This design was run with modified .lib files in place of the original ASAP7 PDK's. Gate delays, capacitances and power were changed (see the excerpt below), so these are not the results of the original ASAP7. The PDK's .lef, .gds and wire RC files are unchanged.

**src/rtl/gcd_arbiter.sv**
```systemverilog
`default_nettype none
// ============================================================================
// Module   : gcd_arbiter
// Purpose  : Round-robin arbiter that shares one external GCD engine among
//            N requesters. Zero operands are answered directly without
//            using the engine. A stuck engine is aborted after TIMEOUT wait
//            cycles.
// Ports    : clk, rst          - clock, asynchronous active-high reset
//            req[N]            - per-requester request (held until ack)
//            xin/yin[N*W]      - packed operands, lane i at [i*W +: W]
//            ack[N]            - one-hot, one-cycle completion pulse
//            result[W], err    - GCD result / timeout flag, valid with ack
//            busy              - high whenever the FSM is not idle
//            eng_load          - one-cycle engine load strobe
//            eng_x/eng_y[W]    - engine operands, held until completion
//            eng_done, eng_gcd - engine completion flag and result
// Revision : 1.0 - initial release
// ============================================================================
module gcd_arbiter #(
    parameter int N       = 4,
    parameter int W       = 8,
    parameter int TIMEOUT = 255
) (
    input  logic           clk,
    input  logic           rst,
    input  logic [N-1:0]   req,
    input  logic [N*W-1:0] xin,
    input  logic [N*W-1:0] yin,
    output logic [N-1:0]   ack,
    output logic [W-1:0]   result,
    output logic           err,
    output logic           busy,
    output logic           eng_load,
    output logic [W-1:0]   eng_x,
    output logic [W-1:0]   eng_y,
    input  logic           eng_done,
    input  logic [W-1:0]   eng_gcd
);

    localparam int PW = (N > 1) ? $clog2(N) : 1;
    // Wait counter is sized from TIMEOUT only, never narrower than 8 bits.
    localparam int CW = (TIMEOUT > 255) ? $clog2(TIMEOUT + 1) : 8;
    // The counter starts at 0 in the first WAIT cycle, so it "reaches"
    // TIMEOUT on the cycle its current value is TIMEOUT-1.
    localparam logic [CW-1:0] C_CNT_LAST = CW'(TIMEOUT - 1);
    localparam logic [N-1:0]  C_ONE      = N'(1);

    typedef enum logic [1:0] {
        S_IDLE = 2'd0,
        S_LOAD = 2'd1,
        S_WAIT = 2'd2,
        S_RESP = 2'd3
    } state_t;

    state_t          r_state, w_state;
    logic [PW-1:0]   r_ptr,   w_ptr;
    logic [PW-1:0]   r_sel,   w_sel;
    logic [CW-1:0]   r_cnt,   w_cnt;
    logic [N-1:0]    w_ack;
    logic [W-1:0]    w_result;
    logic            w_err;
    logic            w_eng_load;
    logic [W-1:0]    w_eng_x, w_eng_y;

    logic            w_any;
    logic [PW-1:0]   w_win;
    logic [W-1:0]    w_xsel, w_ysel;
    logic [PW-1:0]   w_sel_next;
    int              idx;

    // Round-robin search: first set request at or above ptr, wrapping at N.
    always_comb begin
        w_any = 1'b0;
        w_win = '0;
        idx   = 0;
        for (int k = 0; k < N; k++) begin
            idx = int'(r_ptr) + k;
            if (idx >= N) idx = idx - N;
            if (!w_any && req[idx[PW-1:0]]) begin
                w_any = 1'b1;
                w_win = idx[PW-1:0];
            end
        end
    end

    // Operand lane of the current winner.
    always_comb begin
        w_xsel = '0;
        w_ysel = '0;
        for (int k = 0; k < N; k++) begin
            if (w_win == PW'(k)) begin
                w_xsel = xin[k*W +: W];
                w_ysel = yin[k*W +: W];
            end
        end
    end

    assign w_sel_next = (r_sel == PW'(N - 1)) ? '0 : r_sel + PW'(1);

    // Next-state and next-output logic; every output is registered below.
    always_comb begin
        w_state    = r_state;
        w_ptr      = r_ptr;
        w_sel      = r_sel;
        w_cnt      = r_cnt;
        w_ack      = '0;
        w_result   = '0;
        w_err      = 1'b0;
        w_eng_load = 1'b0;
        w_eng_x    = eng_x;
        w_eng_y    = eng_y;
        case (r_state)
            S_IDLE: begin
                if (w_any) begin
                    w_sel = w_win;
                    if (w_xsel == '0 || w_ysel == '0) begin
                        // gcd(0,y)=y, gcd(x,0)=x; both zero falls out as 0.
                        w_state  = S_RESP;
                        w_ack    = C_ONE << w_win;
                        w_result = (w_xsel == '0) ? w_ysel : w_xsel;
                    end else begin
                        w_state    = S_LOAD;
                        w_eng_load = 1'b1;
                        w_eng_x    = w_xsel;
                        w_eng_y    = w_ysel;
                    end
                end
            end
            S_LOAD: begin
                w_state = S_WAIT;
                w_cnt   = '0;
            end
            S_WAIT: begin
                w_cnt = r_cnt + CW'(1);
                // eng_done is checked first so a same-cycle expiry loses.
                if (eng_done) begin
                    w_state  = S_RESP;
                    w_ack    = C_ONE << r_sel;
                    w_result = eng_gcd;
                end else if (r_cnt == C_CNT_LAST) begin
                    w_state = S_RESP;
                    w_ack   = C_ONE << r_sel;
                    w_err   = 1'b1;
                end
            end
            S_RESP: begin
                w_state = S_IDLE;
                w_ptr   = w_sel_next;
            end
            default: w_state = S_IDLE;
        endcase
    end

    always_ff @(posedge clk or posedge rst) begin
        if (rst) begin
            r_state  <= S_IDLE;
            r_ptr    <= '0;
            r_sel    <= '0;
            r_cnt    <= '0;
            ack      <= '0;
            result   <= '0;
            err      <= 1'b0;
            eng_load <= 1'b0;
            eng_x    <= '0;
            eng_y    <= '0;
        end else begin
            r_state  <= w_state;
            r_ptr    <= w_ptr;
            r_sel    <= w_sel;
            r_cnt    <= w_cnt;
            ack      <= w_ack;
            result   <= w_result;
            err      <= w_err;
            eng_load <= w_eng_load;
            eng_x    <= w_eng_x;
            eng_y    <= w_eng_y;
        end
    end

    assign busy = (r_state != S_IDLE);

endmodule
`default_nettype wire

```
**config.mk**
```make
export PLATFORM = asap7
export DESIGN_NAME = gcd_arbiter
export DESIGN_NICKNAME = d
export VERILOG_FILES = /design/src/rtl/gcd_arbiter.sv
export SDC_FILE = /design/constraint.sdc
export NUM_CORES = 1
export LEC_CHECK = 0
export BC_NLDM_LIB_FILES = /design/modified/asap7sc7p5t_AO_RVT_FF_nldm_211120.lib /design/modified/asap7sc7p5t_INVBUF_RVT_FF_nldm_220122.lib /design/modified/asap7sc7p5t_OA_RVT_FF_nldm_211120.lib /design/modified/asap7sc7p5t_SIMPLE_RVT_FF_nldm_211120.lib /design/modified/asap7sc7p5t_SEQ_RVT_FF_nldm_220123.lib
export BUFFER_PORTS_ARGS = -buffer_cell BUFx2_ASAP7_75t_R
export CORE_MARGIN = 1.2
export CORE_UTILIZATION = 54
export CORNER = BC
export DETAILED_ROUTE_END_ITERATION = 6
export GPL_TIMING_DRIVEN = 0
export PLACE_DENSITY = 0.95
export SETUP_SLACK_MARGIN = 15.0
export SLEW_MARGIN = 20
export SYNTH_ARGS = -nofsm -noshare
export SYNTH_HDL_FRONTEND = slang
export SYNTH_SLANG_ARGS = --single-unit
```
**constraint.sdc**
```tcl
# times in ps, capacitances in fF
create_clock -name clk -period 340 [get_ports clk]
set_clock_uncertainty 10 [all_clocks]
set_input_delay 68 -clock clk [delete_from_list [all_inputs] [get_ports clk]]
set_output_delay 68 -clock clk [all_outputs]
set_load 10 [all_outputs]
```
**asap7_excerpts/config.mk**
```make
# Excerpt of asap7/config.mk
# The design's config.mk overrides what is set with ?=.
export DONT_USE_CELLS          = *x1p*_ASAP7* *xp*_ASAP7*
export DONT_USE_CELLS          += SDF* ICG*
export PLACE_DENSITY ?= 0.60
export MIN_ROUTING_LAYER       ?= M2
export MIN_CLK_ROUTING_LAYER   ?= M4
export MAX_ROUTING_LAYER       ?= M7
```
**asap7_excerpts/tech.lef**
```lef
# Excerpt of asap7/lef/asap7_tech_1x_201209.lef
LAYER M1
  TYPE ROUTING ;
  DIRECTION VERTICAL ;
  PITCH 0.036 ;
  WIDTH 0.018 ;
END M1
LAYER M2
  TYPE ROUTING ;
  DIRECTION HORIZONTAL ;
  WIDTH 0.018 ;
  PITCH 0.045 0.036 ;
END M2
LAYER M3
  TYPE ROUTING ;
  DIRECTION VERTICAL ;
  PITCH 0.036 ;
  WIDTH 0.018 ;
END M3
LAYER M4
  TYPE ROUTING ;
  DIRECTION HORIZONTAL ;
  PITCH 0.048 ;
  WIDTH 0.024 ;
END M4
LAYER M5
  TYPE ROUTING ;
  DIRECTION VERTICAL ;
  PITCH 0.048 ;
  WIDTH 0.024 ;
END M5
LAYER M6
  TYPE ROUTING ;
  DIRECTION HORIZONTAL ;
  PITCH 0.064 ;
  WIDTH 0.032 ;
END M6
LAYER M7
  TYPE ROUTING ;
  DIRECTION VERTICAL ;
  PITCH 0.064 ;
  WIDTH 0.032 ;
  TYPE ROUTING ;
  DIRECTION VERTICAL ;
END M7
# Excerpt of asap7/lef/asap7sc7p5t_28_R_1x_220121a.lef
SITE asap7sc7p5t
  CLASS CORE ;
  SIZE 0.054 BY 0.270 ;
END asap7sc7p5t
```
**asap7_excerpts/setRC.tcl**
```tcl
# Excerpt of asap7/setRC.tcl
# Resistance in kohm and capacitance in fF, per um of wire. Final timing uses extracted values instead.
set_layer_rc -layer M2 -resistance 4.62311E-02 -capacitance 1.84542E-01
set_layer_rc -layer M3 -resistance 3.63251E-02 -capacitance 1.53955E-01
set_layer_rc -layer M4 -resistance 2.03083E-02 -capacitance 1.89434E-01
set_layer_rc -layer M5 -resistance 1.93005E-02 -capacitance 1.71593E-01
set_layer_rc -layer M6 -resistance 1.18619E-02 -capacitance 1.76146E-01
set_layer_rc -layer M7 -resistance 1.25311E-02 -capacitance 1.47030E-01
set_wire_rc -signal -resistance 3.23151E-02 -capacitance 1.73323E-01
set_wire_rc -clock -resistance 5.13971E-02 -capacitance 1.44549E-01
```
**asap7_excerpts/modified/cells.lib**
```liberty
/* modified .lib (not the original values) */
/* Excerpt of the modified library that the flow read. Cells: for some kinds of gate, the type with
   the most instances after synthesis of the first run. Some cells of the worst setup path after
   synthesis of the first run are included. Delay tables are given for some arcs of that path, cut
   to the rows and columns near its slews and loads. Where several tables fit an arc's edges, the
   slowest sets its delay; tables that set no delay on this path are left out. The other tables are
   samples, cut to their first index points. All files have the units and conditions of the first.
   Everything else is left out. */
/* /design/modified/asap7sc7p5t_AO_RVT_FF_nldm_211120.lib (modified) */
library (asap7sc7p5t_AO_RVT_FF_nldm_211120) {
  delay_model : table_lookup;
  capacitive_load_unit (1,ff);
  leakage_power_unit : "1pW";
  time_unit : "1ps";
  voltage_unit : "1V";
  nom_voltage : 0.77;
  lu_table_template (delay_template_7x7_x1) {
    variable_1 : input_net_transition;
    variable_2 : total_output_net_capacitance;
  }
  power_lut_template (power_template_7x7_x1) {
    variable_1 : input_transition_time;
    variable_2 : total_output_net_capacitance;
  }
  cell (AO211x2_ASAP7_75t_R) {
    area : 0.23328;
    leakage_power () {
      value : 142.199;
    }
    pin (Y) {
      direction : output;
      function : "(A1 * A2) + (B) + (C)";
      max_capacitance : 92.16;
      internal_power () {
        related_pin : "C";
        when : "(!A1 * !A2 * !B)";
        rise_power (power_template_7x7_x1) {
          index_1 ("5, 10, 20");
          index_2 ("1.44, 2.88");
          values ( \
            "0.141139, 0.148071", \
            "0.132968, 0.139393", \
            "0.125608, 0.129805" \
          );
        }
      }
    }
    pin (A1) {
      direction : input;
      capacitance : 1.08895;
      rise_capacitance : 1.07198;
      fall_capacitance : 1.08895;
    }
    pin (A2) {
      direction : input;
      capacitance : 1.03189;
      rise_capacitance : 1.02209;
      fall_capacitance : 1.03189;
    }
    pin (B) {
      direction : input;
      capacitance : 0.985125;
      rise_capacitance : 0.96843;
      fall_capacitance : 0.985125;
    }
    pin (C) {
      direction : input;
      capacitance : 1.02903;
      rise_capacitance : 1.02903;
      fall_capacitance : 1.02684;
    }
  }
  cell (AO221x2_ASAP7_75t_R) {
    area : 0.16038;
    pin (Y) {
      direction : output;
      function : "(A1 * A2) + (B1 * B2) + (C)";
      max_capacitance : 92.16;
      timing () {
        related_pin : "A2";
        timing_sense : positive_unate;
        timing_type : combinational;
        when : "(A1 * !B1 * !B2 * !C)";
        cell_rise (delay_template_7x7_x1) {
          index_1 ("5, 10");
          index_2 ("2.88, 5.76");
          values ( \
            "21.8186, 25.7432", \
            "22.602, 26.5263" \
          );
        }
      }
    }
    pin (A1) {
      direction : input;
      capacitance : 0.571099;
      rise_capacitance : 0.563198;
      fall_capacitance : 0.571099;
    }
    pin (A2) {
      direction : input;
      capacitance : 0.533478;
      rise_capacitance : 0.531193;
      fall_capacitance : 0.533478;
    }
    pin (B1) {
      direction : input;
      capacitance : 0.621986;
      rise_capacitance : 0.62189;
      fall_capacitance : 0.621986;
    }
    pin (B2) {
      direction : input;
      capacitance : 0.585473;
      rise_capacitance : 0.585473;
      fall_capacitance : 0.580361;
    }
    pin (C) {
      direction : input;
      capacitance : 0.582058;
      rise_capacitance : 0.574105;
      fall_capacitance : 0.582058;
    }
  }
}
/* /design/modified/asap7sc7p5t_INVBUF_RVT_FF_nldm_220122.lib (modified) */
library (asap7sc7p5t_INVBUF_RVT_FF_nldm_211120) {
  lu_table_template (delay_template_7x7_x1) {
    variable_1 : input_net_transition;
    variable_2 : total_output_net_capacitance;
  }
  cell (BUFx2_ASAP7_75t_R) {
    area : 0.0729;
    leakage_power () {
      value : 79.1505;
    }
    pin (Y) {
      direction : output;
      function : "A";
      max_capacitance : 92.16;
    }
    pin (A) {
      direction : input;
      capacitance : 0.623205;
      rise_capacitance : 0.623205;
      fall_capacitance : 0.622842;
    }
  }
  cell (BUFx4f_ASAP7_75t_R) {
    area : 0.11664;
    pin (Y) {
      direction : output;
      function : "A";
      max_capacitance : 184.32;
      timing () {
        related_pin : "A";
        timing_sense : positive_unate;
        timing_type : combinational;
        cell_fall (delay_template_7x7_x1) {
          index_1 ("20, 40, 80");
          index_2 ("5.76, 11.52, 23.04");
          values ( \
            "14.9829, 17.8577, 23.127", \
            "18.5625, 21.5233, 26.9037", \
            "23.5545, 26.654, 32.0749" \
          );
        }
      }
    }
    pin (A) {
      direction : input;
      capacitance : 1.17715;
      rise_capacitance : 1.17715;
      fall_capacitance : 1.17654;
    }
  }
  cell (BUFx6f_ASAP7_75t_R) {
    area : 0.1458;
    pin (Y) {
      direction : output;
      function : "A";
      max_capacitance : 184.32;
      timing () {
        related_pin : "A";
        timing_sense : positive_unate;
        timing_type : combinational;
        cell_rise (delay_template_7x7_x1) {
          index_1 ("10, 20, 40");
          index_2 ("5.76, 11.52");
          values ( \
            "10.9784, 13.1915", \
            "12.9201, 15.1428", \
            "15.5961, 17.8745" \
          );
        }
      }
    }
    pin (A) {
      direction : input;
      capacitance : 1.43981;
      rise_capacitance : 1.43981;
      fall_capacitance : 1.43599;
    }
  }
  cell (INVx1_ASAP7_75t_R) {
    area : 0.04374;
    leakage_power () {
      value : 26.4191;
    }
    pin (Y) {
      direction : output;
      function : "!A";
      max_capacitance : 46.08;
    }
    pin (A) {
      direction : input;
      capacitance : 0.60167;
      rise_capacitance : 0.601637;
      fall_capacitance : 0.60167;
    }
  }
  cell (INVx2_ASAP7_75t_R) {
    area : 0.05832;
    pin (Y) {
      direction : output;
      function : "!A";
      max_capacitance : 92.16;
      timing () {
        related_pin : "A";
        timing_sense : negative_unate;
        timing_type : combinational;
        cell_rise (delay_template_7x7_x1) {
          index_1 ("5, 10");
          index_2 ("1.44, 2.88, 5.76");
          values ( \
            "4.10857, 5.7415, 8.99102", \
            "5.27306, 7.16459, 10.3575" \
          );
        }
      }
    }
    pin (A) {
      direction : input;
      capacitance : 1.162;
      rise_capacitance : 1.16115;
      fall_capacitance : 1.162;
    }
  }
}
/* /design/modified/asap7sc7p5t_OA_RVT_FF_nldm_211120.lib (modified) */
library (asap7sc7p5t_OA_RVT_FF_nldm_211120) {
  lu_table_template (delay_template_7x7_x1) {
    variable_1 : input_net_transition;
    variable_2 : total_output_net_capacitance;
  }
  power_lut_template (power_template_7x7_x1) {
    variable_1 : input_transition_time;
    variable_2 : total_output_net_capacitance;
  }
  cell (OA211x2_ASAP7_75t_R) {
    area : 0.11664;
    leakage_power () {
      value : 59.3298;
    }
    pin (Y) {
      direction : output;
      function : "(A1 * B * C) + (A2 * B * C)";
      max_capacitance : 92.16;
      internal_power () {
        related_pin : "C";
        when : "(!A1 * A2 * B)";
        rise_power (power_template_7x7_x1) {
          index_1 ("5, 10");
          index_2 ("1.44, 2.88");
          values ( \
            "0.253965, 0.260604", \
            "0.251609, 0.258024" \
          );
        }
      }
    }
    pin (A1) {
      direction : input;
      capacitance : 0.535754;
      rise_capacitance : 0.531273;
      fall_capacitance : 0.535754;
    }
    pin (A2) {
      direction : input;
      capacitance : 0.564715;
      rise_capacitance : 0.564366;
      fall_capacitance : 0.564715;
    }
    pin (B) {
      direction : input;
      capacitance : 0.432647;
      rise_capacitance : 0.432647;
      fall_capacitance : 0.425988;
    }
    pin (C) {
      direction : input;
      capacitance : 0.442788;
      rise_capacitance : 0.442788;
      fall_capacitance : 0.434751;
    }
  }
  cell (OAI21x1_ASAP7_75t_R) {
    area : 0.11664;
    pin (Y) {
      direction : output;
      function : "(!A1 * !A2) + (!B)";
      max_capacitance : 46.08;
      timing () {
        related_pin : "B";
        timing_sense : negative_unate;
        timing_type : combinational;
        when : "(!A1 * A2)";
        cell_fall (delay_template_7x7_x1) {
          index_1 ("10, 20, 40");
          index_2 ("2.88, 5.76, 11.52, 23.04");
          values ( \
            "9.83816, 14.5311, 23.7401, 42.0765", \
            "12.1867, 16.9498, 26.1216, 44.4717", \
            "15.4857, 21.4554, 31.0626, 49.3636" \
          );
        }
      }
    }
    pin (A1) {
      direction : input;
      capacitance : 1.22682;
      rise_capacitance : 1.22682;
      fall_capacitance : 1.21267;
    }
    pin (A2) {
      direction : input;
      capacitance : 1.06813;
      rise_capacitance : 1.06683;
      fall_capacitance : 1.06813;
    }
    pin (B) {
      direction : input;
      capacitance : 1.3651;
      rise_capacitance : 1.36449;
      fall_capacitance : 1.3651;
    }
  }
}
/* /design/modified/asap7sc7p5t_SIMPLE_RVT_FF_nldm_211120.lib (modified) */
library (asap7sc7p5t_SIMPLE_RVT_FF_nldm_250407) {
  lu_table_template (delay_template_7x7) {
    variable_1 : input_net_transition;
    variable_2 : total_output_net_capacitance;
  }
  cell (AND4x1_ASAP7_75t_R) {
    area : 0.10206;
    cell_leakage_power : 42.5943;
    leakage_power () {
      value : 42.5943;
    }
    pin (Y) {
      direction : output;
      function : "(A * B * C * D)";
      max_capacitance : 46.08;
      timing () {
        related_pin : "A";
        timing_sense : positive_unate;
        timing_type : combinational;
        cell_rise (delay_template_7x7) {
          index_1 ("5, 10");
          index_2 ("0.72, 1.44");
          values ( \
            "15.4178, 17.7549", \
            "16.3554, 18.6915" \
          );
        }
      }
    }
    pin (A) {
      direction : input;
      capacitance : 0.749653;
      rise_capacitance : 0.748282;
      fall_capacitance : 0.749653;
    }
    pin (B) {
      direction : input;
      capacitance : 0.699799;
      rise_capacitance : 0.699799;
      fall_capacitance : 0.68778;
    }
    pin (C) {
      direction : input;
      capacitance : 0.697807;
      rise_capacitance : 0.697807;
      fall_capacitance : 0.68472;
    }
    pin (D) {
      direction : input;
      capacitance : 0.718264;
      rise_capacitance : 0.718264;
      fall_capacitance : 0.704347;
    }
  }
  cell (NAND2x1_ASAP7_75t_R) {
    area : 0.08748;
    cell_leakage_power : 66.4507;
    leakage_power () {
      value : 66.4507;
    }
    pin (Y) {
      direction : output;
      function : "(!A) + (!B)";
      max_capacitance : 46.08;
      timing () {
        related_pin : "A";
        timing_sense : negative_unate;
        timing_type : combinational;
        cell_rise (delay_template_7x7) {
          index_1 ("5, 10, 20");
          index_2 ("0.72, 1.44");
          values ( \
            "5.58356, 7.02518", \
            "6.76367, 8.2139", \
            "8.8519, 10.5774" \
          );
        }
      }
    }
    pin (A) {
      direction : input;
      capacitance : 1.06819;
      rise_capacitance : 1.06819;
      fall_capacitance : 1.03486;
    }
    pin (B) {
      direction : input;
      capacitance : 1.06974;
      rise_capacitance : 1.06815;
      fall_capacitance : 1.06974;
    }
  }
  cell (NOR2x1_ASAP7_75t_R) {
    area : 0.08748;
    cell_leakage_power : 25.2301;
    leakage_power () {
      value : 25.2301;
    }
    pin (Y) {
      direction : output;
      function : "(!A * !B)";
      max_capacitance : 46.08;
      timing () {
        related_pin : "A";
        timing_sense : negative_unate;
        timing_type : combinational;
        cell_rise (delay_template_7x7) {
          index_1 ("5, 10");
          index_2 ("0.72, 1.44");
          values ( \
            "4.66781, 5.96741", \
            "5.50625, 6.84733" \
          );
        }
      }
    }
    pin (A) {
      direction : input;
      capacitance : 1.22017;
      rise_capacitance : 1.17908;
      fall_capacitance : 1.22017;
    }
    pin (B) {
      direction : input;
      capacitance : 1.23669;
      rise_capacitance : 1.23669;
      fall_capacitance : 1.2345;
    }
  }
  cell (OR4x1_ASAP7_75t_R) {
    area : 0.10206;
    cell_leakage_power : 67.6072;
    leakage_power () {
      value : 67.6072;
    }
    pin (Y) {
      direction : output;
      function : "(A) + (B) + (C) + (D)";
      max_capacitance : 46.08;
      timing () {
        related_pin : "D";
        timing_sense : positive_unate;
        timing_type : combinational;
        cell_fall (delay_template_7x7) {
          index_1 ("5, 10");
          index_2 ("0.72, 1.44");
          values ( \
            "27.7704, 30.9071", \
            "28.6369, 31.7713" \
          );
        }
      }
    }
    pin (A) {
      direction : input;
      capacitance : 0.505836;
      rise_capacitance : 0.505836;
      fall_capacitance : 0.504643;
    }
    pin (B) {
      direction : input;
      capacitance : 0.472507;
      rise_capacitance : 0.463651;
      fall_capacitance : 0.472507;
    }
    pin (C) {
      direction : input;
      capacitance : 0.471497;
      rise_capacitance : 0.461743;
      fall_capacitance : 0.471497;
    }
    pin (D) {
      direction : input;
      capacitance : 0.485441;
      rise_capacitance : 0.474836;
      fall_capacitance : 0.485441;
    }
  }
  cell (TIEHIx1_ASAP7_75t_R) {
    area : 0.04374;
    cell_leakage_power : 0.605392;
    leakage_power () {
      value : 0.605392;
    }
    pin (H) {
      direction : output;
      function : "1";
    }
  }
  cell (XNOR2x2_ASAP7_75t_R) {
    area : 0.16038;
    cell_leakage_power : 126.579;
    leakage_power () {
      value : 126.579;
    }
    pin (Y) {
      direction : output;
      function : "(A * B) + (!A * !B)";
      max_capacitance : 92.16;
      timing () {
        related_pin : "A";
        timing_sense : non_unate;
        timing_type : combinational;
        cell_rise (delay_template_7x7) {
          index_1 ("5, 10");
          index_2 ("1.44, 2.88, 5.76");
          values ( \
            "14.5147, 16.1019, 18.9514", \
            "15.3235, 16.9144, 19.7611" \
          );
        }
      }
    }
    pin (A) {
      direction : input;
      capacitance : 0.85497;
      rise_capacitance : 0.849906;
      fall_capacitance : 0.85497;
    }
    pin (B) {
      direction : input;
      capacitance : 0.801329;
      rise_capacitance : 0.801329;
      fall_capacitance : 0.725391;
    }
  }
}
/* /design/modified/asap7sc7p5t_SEQ_RVT_FF_nldm_220123.lib (modified) */
library (asap7sc7p5t_SEQ_RVT_FF_nldm_220123) {
  lu_table_template (delay_template_7x7) {
    variable_1 : input_net_transition;
    variable_2 : total_output_net_capacitance;
  }
  power_lut_template (passive_power_template_7x1) {
    variable_1 : input_transition_time;
  }
  cell (DFFASRHQNx1_ASAP7_75t_R) {
    area : 0.37908;
    leakage_power () {
      value : 217.365;
    }
    pin (QN) {
      direction : output;
      function : "IQN";
      max_capacitance : 46.08;
      timing () {
        related_pin : "CLK";
        timing_sense : non_unate;
        timing_type : rising_edge;
        cell_rise (delay_template_7x7) {
          index_1 ("5, 10");
          index_2 ("0.72, 1.44, 2.88");
          values ( \
            "34.3578, 37.6425, 43.064", \
            "35.7669, 39.0609, 44.4851" \
          );
        }
      }
    }
    pin (CLK) {
      direction : input;
      capacitance : 0.457868;
      rise_capacitance : 0.457868;
      fall_capacitance : 0.457692;
      internal_power () {
        when : "(!D * !RESETN * !SETN * !QN)";
        rise_power (passive_power_template_7x1) {
          index_1 ("5, 10");
          values ( \
            "0.277635, 0.273618" \
          );
        }
      }
    }
    pin (D) {
      direction : input;
      capacitance : 0.56732;
      rise_capacitance : 0.56732;
      fall_capacitance : 0.564665;
    }
    pin (RESETN) {
      direction : input;
      capacitance : 0.730647;
      rise_capacitance : 0.730647;
      fall_capacitance : 0.728276;
    }
    pin (SETN) {
      direction : input;
      capacitance : 1.05966;
      rise_capacitance : 1.05752;
      fall_capacitance : 1.05966;
    }
    ff (IQN,IQNN) {
      clear : "!SETN";
      clocked_on : "CLK";
      next_state : "!D";
      preset : "!RESETN";
    }
  }
}
```
(results with the modified .lib)
---- Cells and area after synthesis of the first run, for the excerpt's cell types ----
instances and area
  cell type         number  total area (um2)
  INVx1             52      2.274
  DFFASRHQNx1       44      16.680
  OA211x2           38      4.432
  AO211x2           32      7.465
  NAND2x1           22      1.925
  AND4x1            16      1.633
  OAI21x1           13      1.516
  BUFx2             12      0.875
  BUFx4f            5       0.583
  OR4x1             5       0.510
  NOR2x1            5       0.437
  BUFx6f            3       0.437
  AO221x2           1       0.160
  XNOR2x2           1       0.160
  INVx2             1       0.058
  TIEHIx1           1       0.044
  other types (15)  81      9.083
  total             332     48.274

---- Worst setup path after synthesis of the first run, arc by arc ----
No wires, ideal clock.
start of the path
  path type ............................... input port to flip-flop
  input arrival ........................... 68.0 ps
arcs
  cell type  timing arc  transitions   slew at the input (ps)  output load (fF)  arc delay (ps)  arrival at the output (ps)
  INVx2      A -> Y      fall -> rise  0.0                     1.66              3.1             71.1
  AO221x2    A2 -> Y     rise -> rise  4.3                     4.91              24.5            95.6
  OAI21x1    B -> Y      rise -> fall  17.3                    7.23              18.6            114.3
  BUFx4f     A -> Y      fall -> fall  30.1                    10.32             19.1            133.4
  AO211x2    A2 -> Y     fall -> fall  12.7                    1.49              15.4            148.8
  AO22x1     A1 -> Y     fall -> fall  6.5                     0.49              14.6            163.4
  OR4x1      D -> Y      fall -> fall  5.8                     0.75              28.0            191.4
  BUFx3      A -> Y      fall -> fall  11.0                    9.40              16.3            207.7
  AOI21x1    A1 -> Y     fall -> rise  14.1                    2.57              11.4            219.1
  BUFx6f     A -> Y      rise -> rise  16.9                    6.44              12.6            231.7
  AO32x2     A3 -> Y     rise -> rise  7.6                     0.57              16.2            247.9
end of the path
  data arrival time ....................... 247.9 ps
  data required time ...................... 316.3 ps
  path slack .............................. 68.4 ps

(results with the modified .lib)
==> results.json, run 1 <==
{
  "cp.required_ps": 347,
  "grt_max_degree": 45,
  "p_per_area_nw_per_um2": 21270,
  "path_depth": 11,
  "synth-seq-cells": 44,
  "grt_use_total_pct": 9.542,
  "setup_viol": 0,
  "gr-total-overflow": 0,
  "netlist_instances": 332,
  "clk_latency_ps": 30,
  "slowest_delay_ps": 52,
  "vias_per_cell": 6.854,
  "drv_slew": 0,
  "r2r_cells": 11,
  "grt_setup_unrepaired": "no",
  "fmax_ghz": 3.638,
  "io_buffers": 109,
  "crit_fanout": 10,
  "cp-end-kind": "flip-flop",
  "worst-path-buf-inv": 3,
  "holdPathStages": 1,
  "antenna_left": 0,
  "die_area_sq_um": 140.5,
  "wirelength_microns": 1094,
  "fp-row-count": 34,
  "final.fill_count": 412,
  "slew_headroom_pct": 33.67,
  "slowest_stage": "DFFASRHQNx1",
  "multi_input_area_sq_um": 26.71,
  "critical_path.most_common_cell": "BUFx6f",
  "drv_cap": 0,
  "htreeDepth": 2,
  "final_cell_mix": "126 x BUFx2, 52 x INVx1, 44 x DFFASRHQNx1, 44 x TIEHIx1, 38 x OA211x2",
  "cts_tree": "built",
  "hold_viol_final": 0,
  "cpLargestDelayFamily": "compound AO/OA/AOI/OAI gates",
  "final_util_pct": 70.62,
  "min_period_ps": 274.9,
  "coreArea_sq_um": 86.26,
  "clockBufferDepth": 2,
  "clock-sinks": 44,
  "hold_path_class": "flip-flop to flip-flop",
  "start_util_pct": 55.97,
  "grt_pass1_wl_microns": 1749,
  "final_net_count": 570,
  "tightest_slew_ps": 212.2,
  "whs_ps": 24.91,
  "seq_area_sq_um": 16.68,
  "drtPass1Iterations": 4,
  "vias": 3838,
  "clk_pin_slew_ps": 21,
  "switchingPower_uw": 701.4,
  "wl_per_cell_microns": 1.954,
  "p_clk_share_pct": 7.8,
  "drc_errors": 0,
  "post-route-period-util_pct": 80.85,
  "synth_top_area_share_pct": 34.55,
  "total_power_mw": 1.295,
  "path_cells": "AO21x1, NAND2x1, OAI21x1, BUFx2, AO211x2, AO22x1, OR4x1, BUFx6f, AOI21x1, BUFx6f, AO32x2",
  "avgSynthCellArea_sq_um": 0.1454,
  "area_growth_pct": 26.19,
  "startpoint_type": "flip-flop",
  "status": "finished, final reports clean",
  "synth.distinct_cells": 31,
  "critical_path_class": "flip-flop to flip-flop",
  "yosys.area.top_type": "DFFASRHQNx1",
  "ys_seq_area_share_pct": 34.55,
  "num_io_pins": 110,
  "cts_setup_buffers": 0,
  "fp.dieH_microns": 11.85,
  "drive_gt1_share_pct": 48.37,
  "combPwrFrac_pct": 70.1,
  "leakage_nw": 26.91,
  "drtIter0Drc": 99,
  "power.share.sequential_pct": 22.1,
  "syn_area_sq_um": 48.27,
  "cts_root_buf": "BUFx2",
  "hpwl_microns": 926.9,
  "vdd_ir_drop_max_mv": 6.513,
  "numCtsBuffers": 5,
  "postCtsResizedCells": 0,
  "ys_warn_count": 1,
  "tns_ps": 0,
  "synthTopCellsByArea": "DFFASRHQNx1 35%, AO211x2 15%, OA211x2 9.2%",
  "place_congestion": 0.5884,
  "p_int_uw": 594.0,
  "swShare_pct": 54.15,
  "grt_pass1_vias": 3621,
  "hold_buffers": 0,
  "arrival_ps": 282,
  "diodes": 0,
  "final_common_cell": "BUFx2",
  "die_w_microns": 11.85
}
synth_stat cells:
master       number
INVx1            52
DFFASRHQNx1      44
OA211x2          38
AO211x2          32
NAND2x1          22
AOI21x1          18
AND4x1           16
OAI21x1          13
BUFx2            12
AO21x1           10
AO22x1            9
AO22x2            8
OA21x2            8
BUFx3             7
AND3x1            5
BUFx4f            5
NOR2x1            5
OR3x1             5
OR4x1             5
AO32x1            4
BUFx6f            3
OR5x1             2
AND2x2            1
AO221x2           1
AO32x2            1
INVx2             1
NAND3x2           1
OR2x2             1
TIEHIx1           1
XNOR2x2           1
XOR2x2            1
cells by family (layout without fill, tap and decap cells):
kind of cell | count (synthesis) | after routing | share of synthesized area (%)
AND/OR/NAND/NOR | 63 | 63 | 12.59
AO/OA/AOI/OAI | 142 | 142 | 42.07
XOR/XNOR | 2 | 2 | 0.6645
other | 1 | 44 | 0.09061
buffers and inverters | 80 | 197 | 10.03
flip-flops | 44 | 44 | 34.55
per-stage QoR:
| step | cell area (sq um) | worst slack [ps] | cells |
|---|---|---|---|
| 6_report | 60.92 | 65.10 | 560 |
| 5_1_grt | 60.92 | 58.01 | 560 |
| 4_1_cts | 60.92 | 66.00 | 560 |
| 3_5_place_dp | 60.08 | 41.60 | 552 |
| 3_3_place_gp | 60.08 | 43.80 | 552 |
| 2_1_floorplan | 50.16 | 68.43 | 375 |
power groups by stage:
stage / sequential [mW] / combinational, mW / clock [mW]
after floorplan: 0.281 / 0.771 / 0
after global placement: 0.288 / 0.890 / 0
after detailed placement: 0.291 / 0.905 / 0
after CTS: 0.286 / 0.906 / 0.101
after global routing: 0.291 / 0.942 / 0.106
final: 0.287 / 0.908 / 0.101
final cells by class:
type	instances	share of cell area, %
Buffer	27	4.117
Clock buffer	8	1.364
Inverter	53	3.830
Multi-Input combinational cell	207	43.85
Sequential cell	44	27.38
Tap cell	68	3.255
Tie cell	44	3.159
Timing Repair Buffer	109	13.04
flip-flops by register name, indices dropped and copies added, names as in the netlist:
name	count
eng_x	8
eng_y	8
r_cnt	8
result	8
ack	4
r_ptr	2
r_sel	2
r_state	2
eng_load	1
err	1
layer usage:
metal	global-route usage, %	routed length (microns)	up-vias
M2	20.70	363	1991
M5	2.839	55	0
M6	0	0	0
M3	19.10	515	310
M1	-	-	1487
M4	4.051	160	50
M7	0	0	-
path summary, 6_finish.rpt:
kind	from	end	slack, ps
worst max-delay path	r_ptr[0]$_DFFE_PP0P_	ack[1]$_DFF_PP0_	65
worst min-delay path	eng_y[7]$_DFFE_PP0P_	eng_y[7]$_DFFE_PP0P_	25
worst max register to register	r_ptr[0]$_DFFE_PP0P_	ack[1]$_DFF_PP0_	65
worst min register to register	eng_y[7]$_DFFE_PP0P_	eng_y[7]$_DFFE_PP0P_	25
max in group asynchronous	rst	eng_y[3]$_DFFE_PP0P_	208
min in group asynchronous	rst	r_cnt[2]$_DFFE_PP0P_	75
Power figures use the tool's default switching activity.
==> run 2, diff against run 1 <==
--- a/config.mk
+++ b/config.mk
@@ -8,11 +8,11 @@
 export BC_NLDM_LIB_FILES = /design/modified/asap7sc7p5t_AO_RVT_FF_nldm_211120.lib /design/modified/asap7sc7p5t_INVBUF_RVT_FF_nldm_220122.lib /design/modified/asap7sc7p5t_OA_RVT_FF_nldm_211120.lib /design/modified/asap7sc7p5t_SIMPLE_RVT_FF_nldm_211120.lib /design/modified/asap7sc7p5t_SEQ_RVT_FF_nldm_220123.lib
 export BUFFER_PORTS_ARGS = -buffer_cell BUFx2_ASAP7_75t_R
 export CORE_MARGIN = 1.2
-export CORE_UTILIZATION = 54
+export CORE_UTILIZATION = 49
 export CORNER = BC
 export DETAILED_ROUTE_END_ITERATION = 6
 export GPL_TIMING_DRIVEN = 0
-export PLACE_DENSITY = 0.95
+export PLACE_DENSITY = 0.92
 export SETUP_SLACK_MARGIN = 15.0
 export SLEW_MARGIN = 20
 export SYNTH_ARGS = -nofsm -noshare
==> constraint.sdc (replaced) <==
# times in ps, capacitances in fF
create_clock -name clk -period 220 [get_ports clk]
set_clock_uncertainty 10 [all_clocks]
set_input_delay 44 -clock clk [delete_from_list [all_inputs] [get_ports clk]]
set_output_delay 44 -clock clk [all_outputs]
set_load 10 [all_outputs]
(results with the modified .lib)
==> results.json, run 2 (synthesis results as in run 1) <==
{
  "status": "complete, but fails checks",
  "violations": "setup timing",
  "grt_pass1_wl_microns": 1822,
  "diodes": 0,
  "post-route-period-util_pct": 121.1,
  "rr_startpoint": "r_ptr[1]$_DFFE_PP0P_",
  "place_ws_ps": -55.13,
  "startpoint_type": "flip-flop",
  "min_from": "eng_gcd[3]",
  "cts_root_buf": "BUFx2",
  "htreeDepth": 2,
  "slew_headroom_pct": 32.92,
  "final_net_count": 596,
  "die_w_microns": 12.33,
  "fmax_ghz": 3.753,
  "clk_latency_ps": 31,
  "io_buffers": 109,
  "vdd_ir_drop_max_mv": 10.98,
  "final_cell_mix": "125 x BUFx2, 50 x INVx1, 44 x DFFASRHQNx1, 44 x TIEHIx1, 38 x OA211x2",
  "leakage_nw": 30.84,
  "crit_fanout": 10,
  "drv_slew": 0,
  "drc_errors": 0,
  "tightest_slew_ps": 214.7,
  "clock-sinks": 44,
  "gr-total-overflow": 0,
  "r2r_cells": 12,
  "drtIter0Drc": 92,
  "grt_max_degree": 45,
  "arrival_ps": 274,
  "final.fill_count": 431,
  "ff2ff_setup_slack_ps": -46,
  "whs_ps": 10.32,
  "start_util_pct": 50.26,
  "antenna_left": 0,
  "final_common_cell": "BUFx2",
  "vias": 3985,
  "holdPathStages": 2,
  "grt_setup_unrepaired": "yes",
  "dp_cells": 556,
  "drtPass1Iterations": 3,
  "fp.dieH_microns": 12.33,
  "wl_per_cell_microns": 1.969,
  "hold_path_class": "input pin to flip-flop",
  "area_growth_pct": 32.44,
  "num_io_pins": 110,
  "numCtsBuffers": 5,
  "p_per_area_nw_per_um2": 32370,
  "critical_path_class": "flip-flop to flip-flop",
  "coreArea_sq_um": 96.05,
  "hold_viol_final": 0,
  "clk_pin_slew_ps": 22,
  "hpwl_microns": 955.8,
  "grt_pass1_vias": 3747,
  "layout.cells.non_filler": 590,
  "wirelength_microns": 1162,
  "die_area_sq_um": 151.9,
  "vias_per_cell": 6.754,
  "fp-row-count": 36,
  "cp.required_ps": 228,
  "hold_buffers": 0,
  "setup_viol": 30,
  "clockBufferDepth": 2,
  "drive_gt1_share_pct": 51.93,
  "cp-end-kind": "flip-flop",
  "r2r_end": "ack[1]$_DFF_PP0_",
  "drv_cap": 0,
  "crit_start": "r_ptr[1]$_DFFE_PP0P_",
  "place_congestion": 0.5543,
  "layout_setup_ws_ps": -46.47,
  "min_period_ps": 266.5,
  "cts_tree": "built",
  "grt_use_total_pct": 9.115,
  "hold-path-endpoint": "result[3]$_DFF_PP0_"
}
==> run 2: cell count changes in the layout (fill, tap and decap cells not counted), sizes merged <==
cell	delta
BUF	+22
INV	+3
AO221	+1
==> run 2: worst max path at each step <==
stage / endpoint / slack (ps) / cells past startpoint
2_1_floorplan: ack[1]$_DFF_PP0_ / -35 / 11
3_3_place_gp: ack[1]$_DFF_PP0_ / -53 / 12
3_5_place_dp: ack[1]$_DFF_PP0_ / -55 / 12
4_1_cts: ack[1]$_DFF_PP0_ / -44 / 12
5_1_grt: ack[1]$_DFF_PP0_ / -51 / 12
6_report: ack[1]$_DFF_PP0_ / -46 / 12
==> run 2: area by class of cell <==
| type | count | area (sq um) | area share [%] |
|---|---|---|---|
| clock buffers | 5 | 0.3645 | 0.5701 |
| multi-input cells | 208 | 26.91 | 42.10 |
| well taps | 72 | 2.100 | 3.284 |
| inverters | 53 | 2.377 | 3.717 |
| tie cells | 44 | 1.925 | 3.010 |
| plain buffers | 27 | 2.829 | 4.424 |
| clock inverters | 3 | 0.2187 | 0.3421 |
| flip-flops and latches | 44 | 16.68 | 26.09 |
| repair buffers | 134 | 10.53 | 16.47 |
==> run 2: worst max-delay path, stage by stage, from the launching register on <==
cell	delay (ps)
DFFASRHQNx1	39
BUFx3	13
OAI21x1	8
AO221x2	30
BUFx6f	13
OA211x2	20
AO211x2	15
AO22x1	16
OR4x1	29
BUFx3	15
AOI21x1	13
BUFx6f	13
AO32x2	17
==> run 2: metrics by stage <==
step / utilization, % / cell area, sq um / TNS, ps / total power [mW]
finish: 66.56 / 63.93 / -1217 / 2.069
global route: 66.56 / 63.93 / -1348 / 2.141
CTS: 66.03 / 63.42 / -1169 / 2.053
detailed placement: 62.72 / 60.24 / -1397 / 1.849
global placement: 62.72 / 60.24 / -1350 / 1.821
floorplan: - / 50.20 / -809.5 / 1.629
==> run 2: routing by layer <==
metal | up-vias | GRT usage, % | routed length, microns
M1 | 1543 | - | -
M3 | 317 | 19.39 | 581
M6 | 0 | 0 | 0
M4 | 44 | 4.083 | 186
M7 | - | 0 | 0
M2 | 2081 | 18.84 | 361
M5 | 0 | 2.119 | 32
==> run 2: timing repair <==
action | 4_1_cts | 5_1_grt
cloned | 5 | 1
gates resized for setup | 19 | 6
endpoints found under the setup margin | 32 | 31
setup buffers | 17 | 3
pin swaps | 8 | 2
==> run 2: where the power goes <==
part           internal [mW]  switching [mW]  leakage [nW]
clock network         0.0312          0.0951         0.317
logic                  0.574           0.936          24.9
registers              0.348          0.0850          5.65
total                  0.953            1.12          30.8
==> run 3, diff against run 2 <==
--- a/config.mk
+++ b/config.mk
@@ -7,6 +7,7 @@
 export LEC_CHECK = 0
 export BC_NLDM_LIB_FILES = /design/modified/asap7sc7p5t_AO_RVT_FF_nldm_211120.lib /design/modified/asap7sc7p5t_INVBUF_RVT_FF_nldm_220122.lib /design/modified/asap7sc7p5t_OA_RVT_FF_nldm_211120.lib /design/modified/asap7sc7p5t_SIMPLE_RVT_FF_nldm_211120.lib /design/modified/asap7sc7p5t_SEQ_RVT_FF_nldm_220123.lib
 export BUFFER_PORTS_ARGS = -buffer_cell BUFx2_ASAP7_75t_R
+export CORE_ASPECT_RATIO = 0.75
 export CORE_MARGIN = 1.2
 export CORE_UTILIZATION = 49
 export CORNER = BC
(results with the modified .lib)
==> results.json, run 3 (synthesis results as in run 1) <==
{
  "status": "complete, but fails checks",
  "violations": "setup timing",
  "cts_root_buf": "BUFx4",
  "r2r_end": "ack[1]$_DFF_PP0_",
  "wl_per_cell_microns": 2.010,
  "wirelength_microns": 1178,
  "min_from": "eng_gcd[4]",
  "leakage_nw": 31.15,
  "crit_fanout": 10,
  "vias_per_cell": 7.087,
  "final_util_pct": 67.51,
  "vdd_ir_drop_max_mv": 6.683,
  "m4_usage_pct": 5.259,
  "grt_pass1_vias": 3883,
  "switchingPower_mw": 1.129,
  "clock-sinks": 44,
  "coreArea_sq_um": 95.37,
  "min_period_ps": 264.7,
  "drv_slew": 0,
  "swShare_pct": 52.37,
  "slew_headroom_pct": 35.86,
  "cp.required_ps": 229,
  "final_net_count": 602,
  "dpl_cell_area_sq_um": 59.95,
  "hold_buffers": 0,
  "grt_setup_unrepaired": "yes",
  "grt_use_total_pct": 9.281,
  "layout_setup_ws_ps": -44.73,
  "fin_area_sq_um": 64.39,
  "num_io_pins": 110,
  "wl_m4_microns": 222,
  "gr-total-overflow": 0,
  "startpoint_type": "flip-flop",
  "wl_m2_microns": 376,
  "io_buffers": 109,
  "fp.dieH_microns": 11.00,
  "die_w_microns": 13.86,
  "grt_pass1_wl_microns": 1848,
  "htreeDepth": 2,
  "drtIter0Drc": 141,
  "clockBufferDepth": 2,
  "antenna_left": 0,
  "grt_max_degree": 45,
  "busiest_layer": "M2",
  "rr_startpoint": "r_ptr[1]$_DFFE_PP0P_",
  "p_int_mw": 1.027,
  "vias": 4153,
  "critical_path_class": "flip-flop to flip-flop",
  "place_congestion": 0.5979,
  "diodes": 0,
  "cts_tree": "built",
  "drc_errors": 0,
  "cp-end-kind": "flip-flop",
  "drv_cap": 0,
  "final_cell_mix": "120 x BUFx2, 50 x INVx1, 44 x DFFASRHQNx1, 44 x TIEHIx1, 38 x OA211x2",
  "dr_wl_m3_microns": 531,
  "start_util_pct": 50.62,
  "clk_latency_ps": 32,
  "total_power_mw": 2.156,
  "hold_viol_final": 0,
  "area_growth_pct": 33.37,
  "m2_usage_pct": 20.00,
  "hold-path-endpoint": "result[4]$_DFF_PP0_",
  "final_common_cell": "BUFx2",
  "place_ws_ps": -56.50,
  "r2r_cells": 12,
  "combPwrFrac_pct": 71.8,
  "tns_ps": -1130,
  "layout.cells.non_filler": 586,
  "power.share.sequential_pct": 20.1,
  "fmax_ghz": 3.777,
  "p_per_area_nw_per_um2": 33480,
  "arrival_ps": 274,
  "tightest_slew_ps": 205.2,
  "dp_cells": 546,
  "die_area_sq_um": 152.4,
  "ff2ff_setup_slack_ps": -45,
  "drive_gt1_share_pct": 52.67,
  "hold_path_class": "input pin to flip-flop",
  "post-route-period-util_pct": 120.3,
  "numCtsBuffers": 5,
  "use_m3_pct": 17.65,
  "clk_pin_slew_ps": 13,
  "setup_viol": 30,
  "holdPathStages": 2,
  "fp-row-count": 31,
  "hpwl_microns": 927.9,
  "whs_ps": 10.84,
  "p_clk_share_pct": 8.1,
  "drtPass1Iterations": 4
}
[run 3: worst max-delay path, stage by stage, from the launching register on]
cell	delay (ps)
DFFASRHQNx1	37
BUFx3	13
OAI21x1	8
AO221x2	30
BUFx3	15
OA211x2	20
AO211x2	15
AO22x2	16
OR4x1	28
BUFx3	15
AOI21x1	12
BUFx6f	13
AO32x2	17
[run 3: final cells by class]
class | instances | area (sq um)
repair buffers | 140 | 10.82
multi-input cells | 208 | 26.93
inverters | 53 | 2.362
fillers | 452 | 30.98
plain buffers | 27 | 2.887
tie cells | 44 | 1.925
well taps | 62 | 1.808
clock buffers | 8 | 0.9769
flip-flops and latches | 44 | 16.68
[run 3: power groups by stage]
stage / logic, mW / clock network [mW] / registers [mW]
final: 1.55 / 0.174 / 0.434
after global placement: 1.39 / 0 / 0.448
after CTS: 1.50 / 0.175 / 0.439
after floorplan: 1.19 / 0 / 0.435
after detailed placement: 1.41 / 0 / 0.449
after global routing: 1.61 / 0.183 / 0.440
[run 3: worst max-delay path by stage]
| stage | to | from | cells after the start |
|---|---|---|---|
| after CTS | ack[1]$_DFF_PP0_ | r_ptr[1]$_DFFE_PP0P_ | 12 |
| after global routing | ack[1]$_DFF_PP0_ | r_ptr[1]$_DFFE_PP0P_ | 12 |
| final | ack[1]$_DFF_PP0_ | r_ptr[1]$_DFFE_PP0P_ | 12 |
| after floorplan | ack[1]$_DFF_PP0_ | r_ptr[1]$_DFFE_PP0P_ | 11 |
| after detailed placement | ack[1]$_DFF_PP0_ | req[1] | 12 |
| after global placement | ack[1]$_DFF_PP0_ | req[1] | 12 |
[run 3: metal layers]
layer  vias to the layer above  part of all wire, %
M4                          50                   19
M1                        1555                    -
M2                        2145                   32
M3                         401                   45
M7                           -                    0
M6                           0                0.085
M5                           2                  3.9
[run 3: what timing repair did]
action | 4_1_cts | 5_1_grt
endpoints found under the setup margin | 32 | 32
cloned | 5 | 0
setup buffers | 18 | 9
resized for setup | 21 | 1
pin swaps | 11 | 4
